--- src/rtl/uc1611_rx_if.sv ---
// LCD host bus plus frame-buffer write port of the UC1611 receiver.
//   lcd_cs     chip select, active-high
//   lcd_write  write strobe, active-low
//   lcd_cd     0 = command byte, 1 = display data byte
//   lcd_data   bus byte
//   fb_we      one-cycle frame-buffer write pulse
//   fb_page    write page address
//   fb_col     write column address
//   fb_data    write data (two 4-bit gray pixels)
// master = host side (drives the LCD bus), slave = receiver side.
interface uc1611_rx_if;
    logic       lcd_cs;
    logic       lcd_write;
    logic       lcd_cd;
    logic [7:0] lcd_data;
    logic       fb_we;
    logic [6:0] fb_page;
    logic [7:0] fb_col;
    logic [7:0] fb_data;

    modport master (
        output lcd_cs, lcd_write, lcd_cd, lcd_data,
        input  fb_we, fb_page, fb_col, fb_data
    );

    modport slave (
        input  lcd_cs, lcd_write, lcd_cd, lcd_data,
        output fb_we, fb_page, fb_col, fb_data
    );
endinterface

--- src/rtl/uc1611_rx.sv ---
// UC1611 command/data receiver. Decodes host command bytes into display
// control registers and turns display data bytes into frame-buffer writes
// with automatic address advance.
// Ports:
//   clk          single clock, posedge
//   reset        synchronous, active-low
//   bus          LCD bus in, frame-buffer write port out (slave modport)
//   scroll_line  SL[7:0]
//   map_ctl      {MY,MX,MSF}
//   addr_ctl     AC[2:0]
//   disp_en      DC[4:2]
//   gray_ctl     gray-scale mode
//   line_rate    line-rate select
//   bias         BR[1:0]
//   panel_ld     PC[1:0]
//   gain_pm      {GN,PM}
//   partial      partial-display bits
//   busy         high while accepted bytes are being ignored
//
// state | meaning
// CMD   | decoding commands / accepting data
// ARG   | next accepted byte is the 0x81 argument
// RSTW  | post System Reset wait, bus ignored
module uc1611_rx #(
    parameter int NUM_COLS  = 160,
    parameter int NUM_PAGES = 128,
    parameter int RST_WAIT  = 16
) (
    input  logic             clk,
    input  logic             reset,
    uc1611_rx_if.slave       bus,
    output logic [7:0]       scroll_line,
    output logic [2:0]       map_ctl,
    output logic [2:0]       addr_ctl,
    output logic [2:0]       disp_en,
    output logic [1:0]       gray_ctl,
    output logic [1:0]       line_rate,
    output logic [1:0]       bias,
    output logic [1:0]       panel_ld,
    output logic [7:0]       gain_pm,
    output logic [1:0]       partial,
    output logic             busy
);

    localparam int         CW       = (RST_WAIT > 0) ? $clog2(RST_WAIT + 1) : 1;
    localparam logic [7:0] COL_MAX  = 8'(NUM_COLS - 1);
    localparam logic [6:0] PAGE_MAX = 7'(NUM_PAGES - 1);

    typedef enum logic [1:0] {CMD, ARG, RSTW} state_t;

    state_t          state, next_state;
    logic [CW-1:0]   cnt;
    logic [7:0]      ca, ca_adv, ca_inc, ca_dec;
    logic [6:0]      pa, pa_adv, pa_inc, pa_dec;
    logic            fb_we_q;
    logic [6:0]      fb_page_q;
    logic [7:0]      fb_col_q;
    logic [7:0]      fb_data_q;
    logic            accept;
    logic            do_cmd, do_data, do_sysrst, load_gain;

    assign accept = bus.lcd_cs & ~bus.lcd_write;
    assign busy   = (state == RSTW);

    assign bus.fb_we   = fb_we_q;
    assign bus.fb_page = fb_page_q;
    assign bus.fb_col  = fb_col_q;
    assign bus.fb_data = fb_data_q;

    always_ff @(posedge clk) begin
        if (!reset)
            state <= CMD;
        else
            state <= next_state;
    end

    always_comb begin
        next_state = state;
        do_cmd     = 1'b0;
        do_data    = 1'b0;
        do_sysrst  = 1'b0;
        load_gain  = 1'b0;
        case (state)
            CMD: begin
                if (accept) begin
                    if (bus.lcd_cd) begin
                        do_data = 1'b1;
                    end else if (bus.lcd_data == 8'h81) begin
                        next_state = ARG;
                    end else if (bus.lcd_data == 8'hE2) begin
                        do_sysrst  = 1'b1;
                        next_state = RSTW;
                    end else begin
                        do_cmd = 1'b1;
                    end
                end
            end
            ARG: begin
                if (accept) begin
                    load_gain  = 1'b1;
                    next_state = CMD;
                end
            end
            RSTW: begin
                if (cnt == '0)
                    next_state = CMD;
            end
            default: next_state = CMD;
        endcase
    end

    always_ff @(posedge clk) begin
        if (!reset)
            cnt <= '0;
        else if (do_sysrst)
            cnt <= CW'(RST_WAIT);
        else if (state == RSTW && cnt != '0)
            cnt <= cnt - CW'(1);
    end

    // Secondary address steps wrap at both ends.
    assign ca_inc = (ca >= COL_MAX)  ? 8'd0 : ca + 8'd1;
    assign ca_dec = (ca == 8'd0)     ? COL_MAX : ca - 8'd1;
    assign pa_inc = (pa >= PAGE_MAX) ? 7'd0 : pa + 7'd1;
    assign pa_dec = (pa == 7'd0)     ? PAGE_MAX : pa - 7'd1;

    always_comb begin
        ca_adv = ca;
        pa_adv = pa;
        if (!addr_ctl[1]) begin
            ca_adv = ca_inc;
            if (ca >= COL_MAX && addr_ctl[0])
                pa_adv = addr_ctl[2] ? pa_dec : pa_inc;
        end else begin
            pa_adv = pa_inc;
            if (pa >= PAGE_MAX && addr_ctl[0])
                ca_adv = addr_ctl[2] ? ca_dec : ca_inc;
        end
    end

    // System Reset command restores exactly the same values as the reset pin.
    always_ff @(posedge clk) begin
        if (!reset || do_sysrst) begin
            ca          <= '0;
            pa          <= '0;
            scroll_line <= '0;
            map_ctl     <= '0;
            addr_ctl    <= 3'b001;
            disp_en     <= '0;
            gray_ctl    <= '0;
            line_rate   <= '0;
            bias        <= 2'b11;
            panel_ld    <= '0;
            gain_pm     <= 8'h00;
            partial     <= '0;
            fb_we_q     <= 1'b0;
            fb_page_q   <= '0;
            fb_col_q    <= '0;
            fb_data_q   <= '0;
        end else begin
            fb_we_q <= 1'b0;
            if (load_gain)
                gain_pm <= bus.lcd_data;
            if (do_data) begin
                fb_we_q   <= 1'b1;
                fb_page_q <= pa;
                fb_col_q  <= ca;
                fb_data_q <= bus.lcd_data;
                ca        <= ca_adv;
                pa        <= pa_adv;
            end
            if (do_cmd) begin
                casez (bus.lcd_data)
                    8'b0000_????: ca[3:0]          <= bus.lcd_data[3:0];
                    8'b0001_????: ca[7:4]          <= bus.lcd_data[3:0];
                    8'b0100_????: scroll_line[3:0] <= bus.lcd_data[3:0];
                    8'b0101_????: scroll_line[7:4] <= bus.lcd_data[3:0];
                    8'b0110_????: pa[3:0]          <= bus.lcd_data[3:0];
                    8'b0111_0???: pa[6:4]          <= bus.lcd_data[2:0];
                    8'b0010_10??: panel_ld         <= bus.lcd_data[1:0];
                    8'b1000_01??: partial          <= bus.lcd_data[1:0];
                    8'b1000_1???: addr_ctl         <= bus.lcd_data[2:0];
                    8'b1010_00??: line_rate        <= bus.lcd_data[1:0];
                    8'b1010_1???: disp_en          <= bus.lcd_data[2:0];
                    8'b1100_0???: map_ctl          <= bus.lcd_data[2:0];
                    8'b1101_00??: gray_ctl         <= bus.lcd_data[1:0];
                    8'b1110_10??: bias             <= bus.lcd_data[1:0];
                    default: ;
                endcase
            end
        end
    end

endmodule

--- src/flat_wrapper.sv ---
// flat-port wrapper written by rule: the top's interface ports become plain ports
module uc1611_rx_flat 
#(
    parameter int NUM_COLS  = 160,
    parameter int NUM_PAGES = 128,
    parameter int RST_WAIT  = 16
)
  (clk, reset, scroll_line, map_ctl, addr_ctl, disp_en, gray_ctl, line_rate, bias, panel_ld, gain_pm, partial, busy, bus_lcd_cs, bus_lcd_write, bus_lcd_cd, bus_lcd_data, bus_fb_we, bus_fb_page, bus_fb_col, bus_fb_data);
  uc1611_rx_if bus_i ();
  input  logic clk;
  input  logic reset;
  output logic [7:0] scroll_line;
  output logic [2:0] map_ctl;
  output logic [2:0] addr_ctl;
  output logic [2:0] disp_en;
  output logic [1:0] gray_ctl;
  output logic [1:0] line_rate;
  output logic [1:0] bias;
  output logic [1:0] panel_ld;
  output logic [7:0] gain_pm;
  output logic [1:0] partial;
  output logic busy;
  input wire logic [$bits(bus_i.lcd_cs)-1:0] bus_lcd_cs;
  input wire logic [$bits(bus_i.lcd_write)-1:0] bus_lcd_write;
  input wire logic [$bits(bus_i.lcd_cd)-1:0] bus_lcd_cd;
  input wire logic [$bits(bus_i.lcd_data)-1:0] bus_lcd_data;
  output wire logic [$bits(bus_i.fb_we)-1:0] bus_fb_we;
  output wire logic [$bits(bus_i.fb_page)-1:0] bus_fb_page;
  output wire logic [$bits(bus_i.fb_col)-1:0] bus_fb_col;
  output wire logic [$bits(bus_i.fb_data)-1:0] bus_fb_data;
  assign bus_i.lcd_cs = bus_lcd_cs;
  assign bus_i.lcd_write = bus_lcd_write;
  assign bus_i.lcd_cd = bus_lcd_cd;
  assign bus_i.lcd_data = bus_lcd_data;
  assign bus_fb_we = bus_i.fb_we;
  assign bus_fb_page = bus_i.fb_page;
  assign bus_fb_col = bus_i.fb_col;
  assign bus_fb_data = bus_i.fb_data;
  uc1611_rx #(.NUM_COLS(NUM_COLS), .NUM_PAGES(NUM_PAGES), .RST_WAIT(RST_WAIT)) u_core (.clk(clk), .reset(reset), .bus(bus_i), .scroll_line(scroll_line), .map_ctl(map_ctl), .addr_ctl(addr_ctl), .disp_en(disp_en), .gray_ctl(gray_ctl), .line_rate(line_rate), .bias(bias), .panel_ld(panel_ld), .gain_pm(gain_pm), .partial(partial), .busy(busy));
endmodule
--- config.mk ---
export PLATFORM = asap7
export DESIGN_NAME = uc1611_rx_flat
export DESIGN_NICKNAME = d
export VERILOG_FILES = /design/src/rtl/uc1611_rx_if.sv /design/src/rtl/uc1611_rx.sv /design/src/flat_wrapper.sv
export SDC_FILE = /design/constraint.sdc
export NUM_CORES = 1
export LEC_CHECK = 0
export BUFFER_PORTS_ARGS = -buffer_cell BUFx2_ASAP7_75t_R
export CORE_MARGIN = 0.75
export CORE_UTILIZATION = 59
export CORNER = TC
export DETAILED_ROUTE_END_ITERATION = 16
export PLACE_DENSITY = 0.83
export SLEW_MARGIN = 20
export SYNTH_ARGS = -nofsm -noshare
export SYNTH_HDL_FRONTEND = slang
export SYNTH_SLANG_ARGS = --single-unit
export TNS_END_PERCENT = 100
--- constraint.sdc ---
# times in ps, capacitances in fF
create_clock -name clk -period 880 [get_ports clk]
set_input_delay 88 -clock clk [delete_from_list [all_inputs] [get_ports clk]]
set_output_delay 88 -clock clk [all_outputs]
set_load 0.5 [all_outputs]
== After elaboration in Yosys (flattened, before gate mapping) ==
Cells that the tools add are included.
Word-level totals
  input port bits: 13
  register bits after elaboration: 81
Cells by class
  reductions and logical operators: 24
  $add $sub $neg: 5
  equality and inequality tests: 22
  magnitude comparators: 2
  bitwise logic cells: 3
  multiplexer cells: 43
Operators with widths (count)
  2-to-1 mux 8 bit: 7
  2-to-1 mux 7 bit: 7
  equality test 6 bit (second input constant): 4
  AND reduction 2 bit: 10
  equality test 8 bit (second input constant): 2
  2-to-1 mux 1 bit: 16
  equality test 5 bit (second input constant): 3
  equality test 4 x 3 -> 1 bit (second input constant): 3
  2-to-1 mux 2 bit: 6
  2-to-1 mux 4 bit: 3
  2-to-1 mux 5 bit: 2
  adder 8 x 1 -> 8 bit (second input constant): 1
  greater-or-equal comparator 8 bit (second input constant): 1
  logical NOT 8 bit: 1
  subtractor 8 x 1 -> 8 bit (second input constant): 1
  adder 7 x 1 -> 7 bit (second input constant): 1
  greater-or-equal comparator 7 bit (second input constant): 1
  logical NOT 7 bit: 1
  subtractor 7 x 1 -> 7 bit (second input constant): 1
  equality test 6 x 4 -> 1 bit (second input constant): 1
  inequality test 2 x 1 -> 1 bit (second input constant): 3
  one-hot mux 2 bit (3 select lines): 1
  equality test 5 x 4 -> 1 bit (second input constant): 1
  logical NOT 5 bit: 1
  other kinds (18): 21

== Logic depth before layout (Yosys ltp) ==
  depth after elaboration: 8
  mapped depth: 9

== Worst setup path before layout ==
OpenSTA, ideal clock, no wires.
  path type: input port to flip-flop
  from: input port bus_lcd_data[6]
  to: register u_core.scroll_line[6]
  arrival: 318.2 ps
  buffers on the path: 3
  setup time: 20.1 ps
  stages on the path: 9
  data required time: 859.9 ps
  path slack: 541.7 ps
  cell sequence: BUFx3 INVx2 AND5x1 AO22x1 BUFx3 OR5x1 BUFx3 NAND2x1 OA211x2
On the way
  cells in the longest elaborated chain, start to end: 7
  elaborated cells between the ends (all ways): 15
Ends and longest elaborated chain
  start, declared: line flat_wrapper.sv:26  | input wire logic [$bits(bus_i.lcd_data)-1:0] bus_lcd_data;
  equality test 8 bit: line uc1611_rx.sv:90  | end else if (bus.lcd_data == 8'hE2) begin
  2-to-1 mux 1 bit: line uc1611_rx.sv:90
  2-to-1 mux 1 bit: line uc1611_rx.sv:88  | end else if (bus.lcd_data == 8'h81) begin
  2-to-1 mux 1 bit: line uc1611_rx.sv:86  | if (bus.lcd_cd) begin
  2-to-1 mux 1 bit: line uc1611_rx.sv:85  | if (accept) begin
  2-to-1 mux 1 bit: line uc1611_rx.sv:83  | case (state)
  AND reduction 2 bit (no line) / logical OR 1 bit (equally long branches)
  end signal, assigned: line uc1611_rx.sv:146  | scroll_line <= '0;
  end, declared: line uc1611_rx.sv:32  | output logic [7:0] scroll_line,
Several ways; a longest one is shown, not always the timed one.
A chain may end at the register's enable or synchronous reset.

== Worst setup path in the final report ==
  from: register u_core.state[1]
  to: register u_core.ca[6]
On the way
  cells in the longest elaborated chain, start to end: 5
  elaborated cells between the ends (all ways): 8
Ends and longest elaborated chain
  start, declared: line uc1611_rx.sv:51  | state_t state, next_state;
  start signal, assigned: line uc1611_rx.sv:74  | state <= next_state;
  logical NOT 2 bit *: line uc1611_rx.sv:83
  2-to-1 mux 1 bit: line uc1611_rx.sv:83
  2-to-1 mux 8 bit: line uc1611_rx.sv:164  | if (do_data) begin
  2-to-1 mux 4 bit: line uc1611_rx.sv:173  | casez (bus.lcd_data)
  2-to-1 mux 8 bit: line uc1611_rx.sv:172  | if (do_cmd) begin
  end signal, assigned: line uc1611_rx.sv:169  | ca <= ca_adv;
  end, declared: line uc1611_rx.sv:53  | logic [7:0] ca, ca_adv, ca_inc, ca_dec;
Every way passes the cells marked *; elsewhere a longest branch is shown, timed or not.

==> metrics.csv <==
metric;value;unit
timing.hold.ws;38.3;ps
fin_nets;584;
drc;0;
setup_viol;0;
first_iter_violations;177;
gr-total-overflow;0;
tightest_slew;214;ps
rsz0062_at_grt;no;
pwr-share-comb;9.1;%
wl_m4;126;µm
antenna_cells;0;
cts_setup_buffers;0;
end_kind;flip-flop;
p_switching;0.0504;mW
initial_utilization;60.3;%
die_y;12.0;µm
crit_path_max_incr_delay;131;ps
internal_power;0.159;mW
slew_viol_final;0;
wire_per_inst;1.91;µm
p_per_area;2960;nW/µm²
grt_max_degree;74;
cp_max_fo;73;
firstDrtPassIters;4;
grt_pass1_vias;4392;
peakVddDrop;1790;µV
groute.usage.overall;11.0;%
start_kind;flip-flop;
core;107;µm²
filler_cell_count;563;
grt_first_pass_wirelength;2020;µm
ys_warn_count;1;
netSwitchingFraction;24.1;%
drv_cap;0;
post-dp-hpwl;882;µm
dieArea;143;µm²
r2r_start;u_core.state[1];
syn_to_final_growth;9.86;%
tns;0;ps
syn_area_per_cell;0.123;µm²
grt_most_used_layer;M2;
crit_chain;NAND2x1, OR4x1, OA31x2, AND2x2, AND3x1, AO221x1;
wl_m3;611;µm
numCtsBuffers;9;
worst_clock_skew;6.31;ps
insertion_delay;67;ps
seqCellArea;23.6;µm²
m2_usage;25.3;%
status;complete, no violations;
globalplace.congestion;0.549;
ioPinCount;73;
tritoncts;built;
cts-resized-gates;0;
wl_m2;469;µm
fin_crit;409;ps
cp_data_arrival_time;462;ps
worstHoldStart;reset;
synth_cells;526;
hold_class;in -> reg;
port-buffer-count;72;
vias;4861;
hold_viol;0;
drive_above_1_share;38.4;%
vias_per_cell;7.47;
synth_seq_cells;81;
dieWidth;12.0;µm
synthesis.nets;539;
synthesis.area;64.5;µm²
required;934;ps
p_clk_share;37.6;%
multiInputGateArea;33.8;µm²
wirelength;1240;µm
root_buffer;BUFx2;
instances_no_fill;651;
worst-setup-path-type;reg -> reg;
drtAntennaViolNets;0;
p_leak;69.9;nW
critPathLaunch;u_core.state[1];
synth.distinct_cells;36;
synth-seq-area-share;36.6;%
period_share;46.4;%
placed_cells_incl_taps;636;
h-tree-depth;3;
p_seq_share;53.4;%
reg2reg_slack;471;ps
grt_use_m3;21.9;%
clockBufferDepth;2;
clkSlewWorstSetupHoldPaths;40;ps
fmax;2450;MHz
clock-sinks;81;
hold_buffers;0;
critPathSlowestCell;OA31x2;
row_count;38;
grt_util_m4;3.34;%
slew_headroom;33.1;%
[power by group through the flow]
stage	logic [mW]	clock network (mW)	registers, mW
3_5_place_dp	0.0189	0	0.117
3_3_place_gp	0.0187	0	0.117
2_1_floorplan	0.0157	0	0.116
4_1_cts	0.0190	0.0792	0.112
6_report	0.0190	0.0787	0.112
5_1_grt	0.0200	0.0824	0.112
[worst max-delay path: cells and delay by family, from the launching register on]
family | cells | cell delay [ps]
flops | 1 | 78
compound gates | 2 | 152
simple gates | 4 | 157
[stage by stage]
step           total power, mW  worst slack, ps  utilization, %  cell area [µm²]
2_1_floorplan            0.132              542               -             64.5
3_3_place_gp             0.135              458            64.4             68.8
3_5_place_dp             0.136              451            64.4             68.8
4_1_cts                  0.210              477            66.2             70.8
5_1_grt                  0.214              455            66.2             70.8
6_report                 0.209              471            66.2             70.8
[registers in the layout, summed over array words and instances, names as in the netlist, 5 cells and up]
name and count:
u_core.bus.fb_page 7, u_core.gain_pm 8, u_core.scroll_line 8, u_core.bus.fb_col 8, u_core.bus.fb_data 8, u_core.ca 8
u_core.cnt 5, u_core.pa 7
[cell usage in the layout (no fill, tap or decap), types with 2 or more instances in the layout]
cell type and instances:
INVx1 85, BUFx2 81, DFFHQNx1 81, NAND2x1 66, OA211x2 65, OA21x2 19
NOR2x1 18, AND3x1 14, AND2x2 13, OR3x1 13, XNOR2x2 13, OR4x1 12
OR5x1 12, OR2x2 12, AO21x1 10, AND5x1 8, AND4x1 6, AOI21x1 6
AOI211x1 5, AO22x1 4, OAI21x1 4, AO21x2 3, AO32x1 3, AO221x1 3
OA31x2 2, INVx2 2, AOI22x1 2, INVx3 2, BUFx24 2
[cell families after synthesis]
| group | count (synthesis) | share of synthesized area (%) |
|---|---|---|
| AND/OR/NAND/NOR | 176 | 25.4 |
| XOR/XNOR | 14 | 3.48 |
| buffers and inverters | 126 | 10.9 |
| AO/OA/AOI/OAI | 129 | 23.6 |
| flip-flops | 81 | 36.6 |
[metal layers]
| layer | part of all wire, % | vias to the layer above |
|---|---|---|
| M1 | - | 1892 |
| M4 | 10 | 54 |
| M6 | 0 | 0 |
| M3 | 49 | 316 |
| M7 | 0 | - |
| M5 | 2.9 | 0 |
| M2 | 38 | 2599 |
[final cells by class]
type / count / area share (%)
multi-input cells: 319 / 47.7
clock inverters: 2 / 0.206
flip-flops and latches: 81 / 33.4
well taps: 76 / 3.13
repair buffers: 73 / 7.54
inverters: 87 / 5.41
clock buffers: 13 / 2.61
[path summary, 6_finish.rpt]
check | to | cells past startpoint
setup / recovery | u_core.ca[6] | 6
hold / removal | u_core.cnt[4] | 2
setup reg to reg | u_core.ca[6] | 6
hold reg to reg | u_core.bias[1] | 2
[cell usage after synthesis (all sizes together)]
cell type | n | area [µm²]
OAI22 | 1 | 0.146
AND4 | 6 | 0.612
AO32 | 3 | 0.350
OAI21 | 4 | 0.467
XOR2 | 1 | 0.160
AO221 | 3 | 0.437
NAND3 | 1 | 0.160
OA31 | 2 | 0.437
OR3 | 13 | 1.14
OA33 | 1 | 0.146
OR4 | 12 | 1.22
AOI211 | 5 | 0.875
AND5 | 8 | 0.933
NOR2 | 18 | 1.57
AND2 | 13 | 1.14
AND3 | 14 | 1.22
BUF | 39 | 3.19
DFFHQN | 81 | 23.6
INV | 87 | 3.83
OR5 | 12 | 1.40
XNOR2 | 13 | 2.08
OR2 | 13 | 1.17
OA21 | 19 | 1.94
AOI21 | 6 | 0.700
AO21 | 13 | 1.18
OA211 | 65 | 7.58
AO22 | 4 | 0.525
OA22 | 1 | 0.146
NAND2 | 66 | 5.77
AOI22 | 2 | 0.292
No activity file was read; power rests on OpenSTA's default activity.
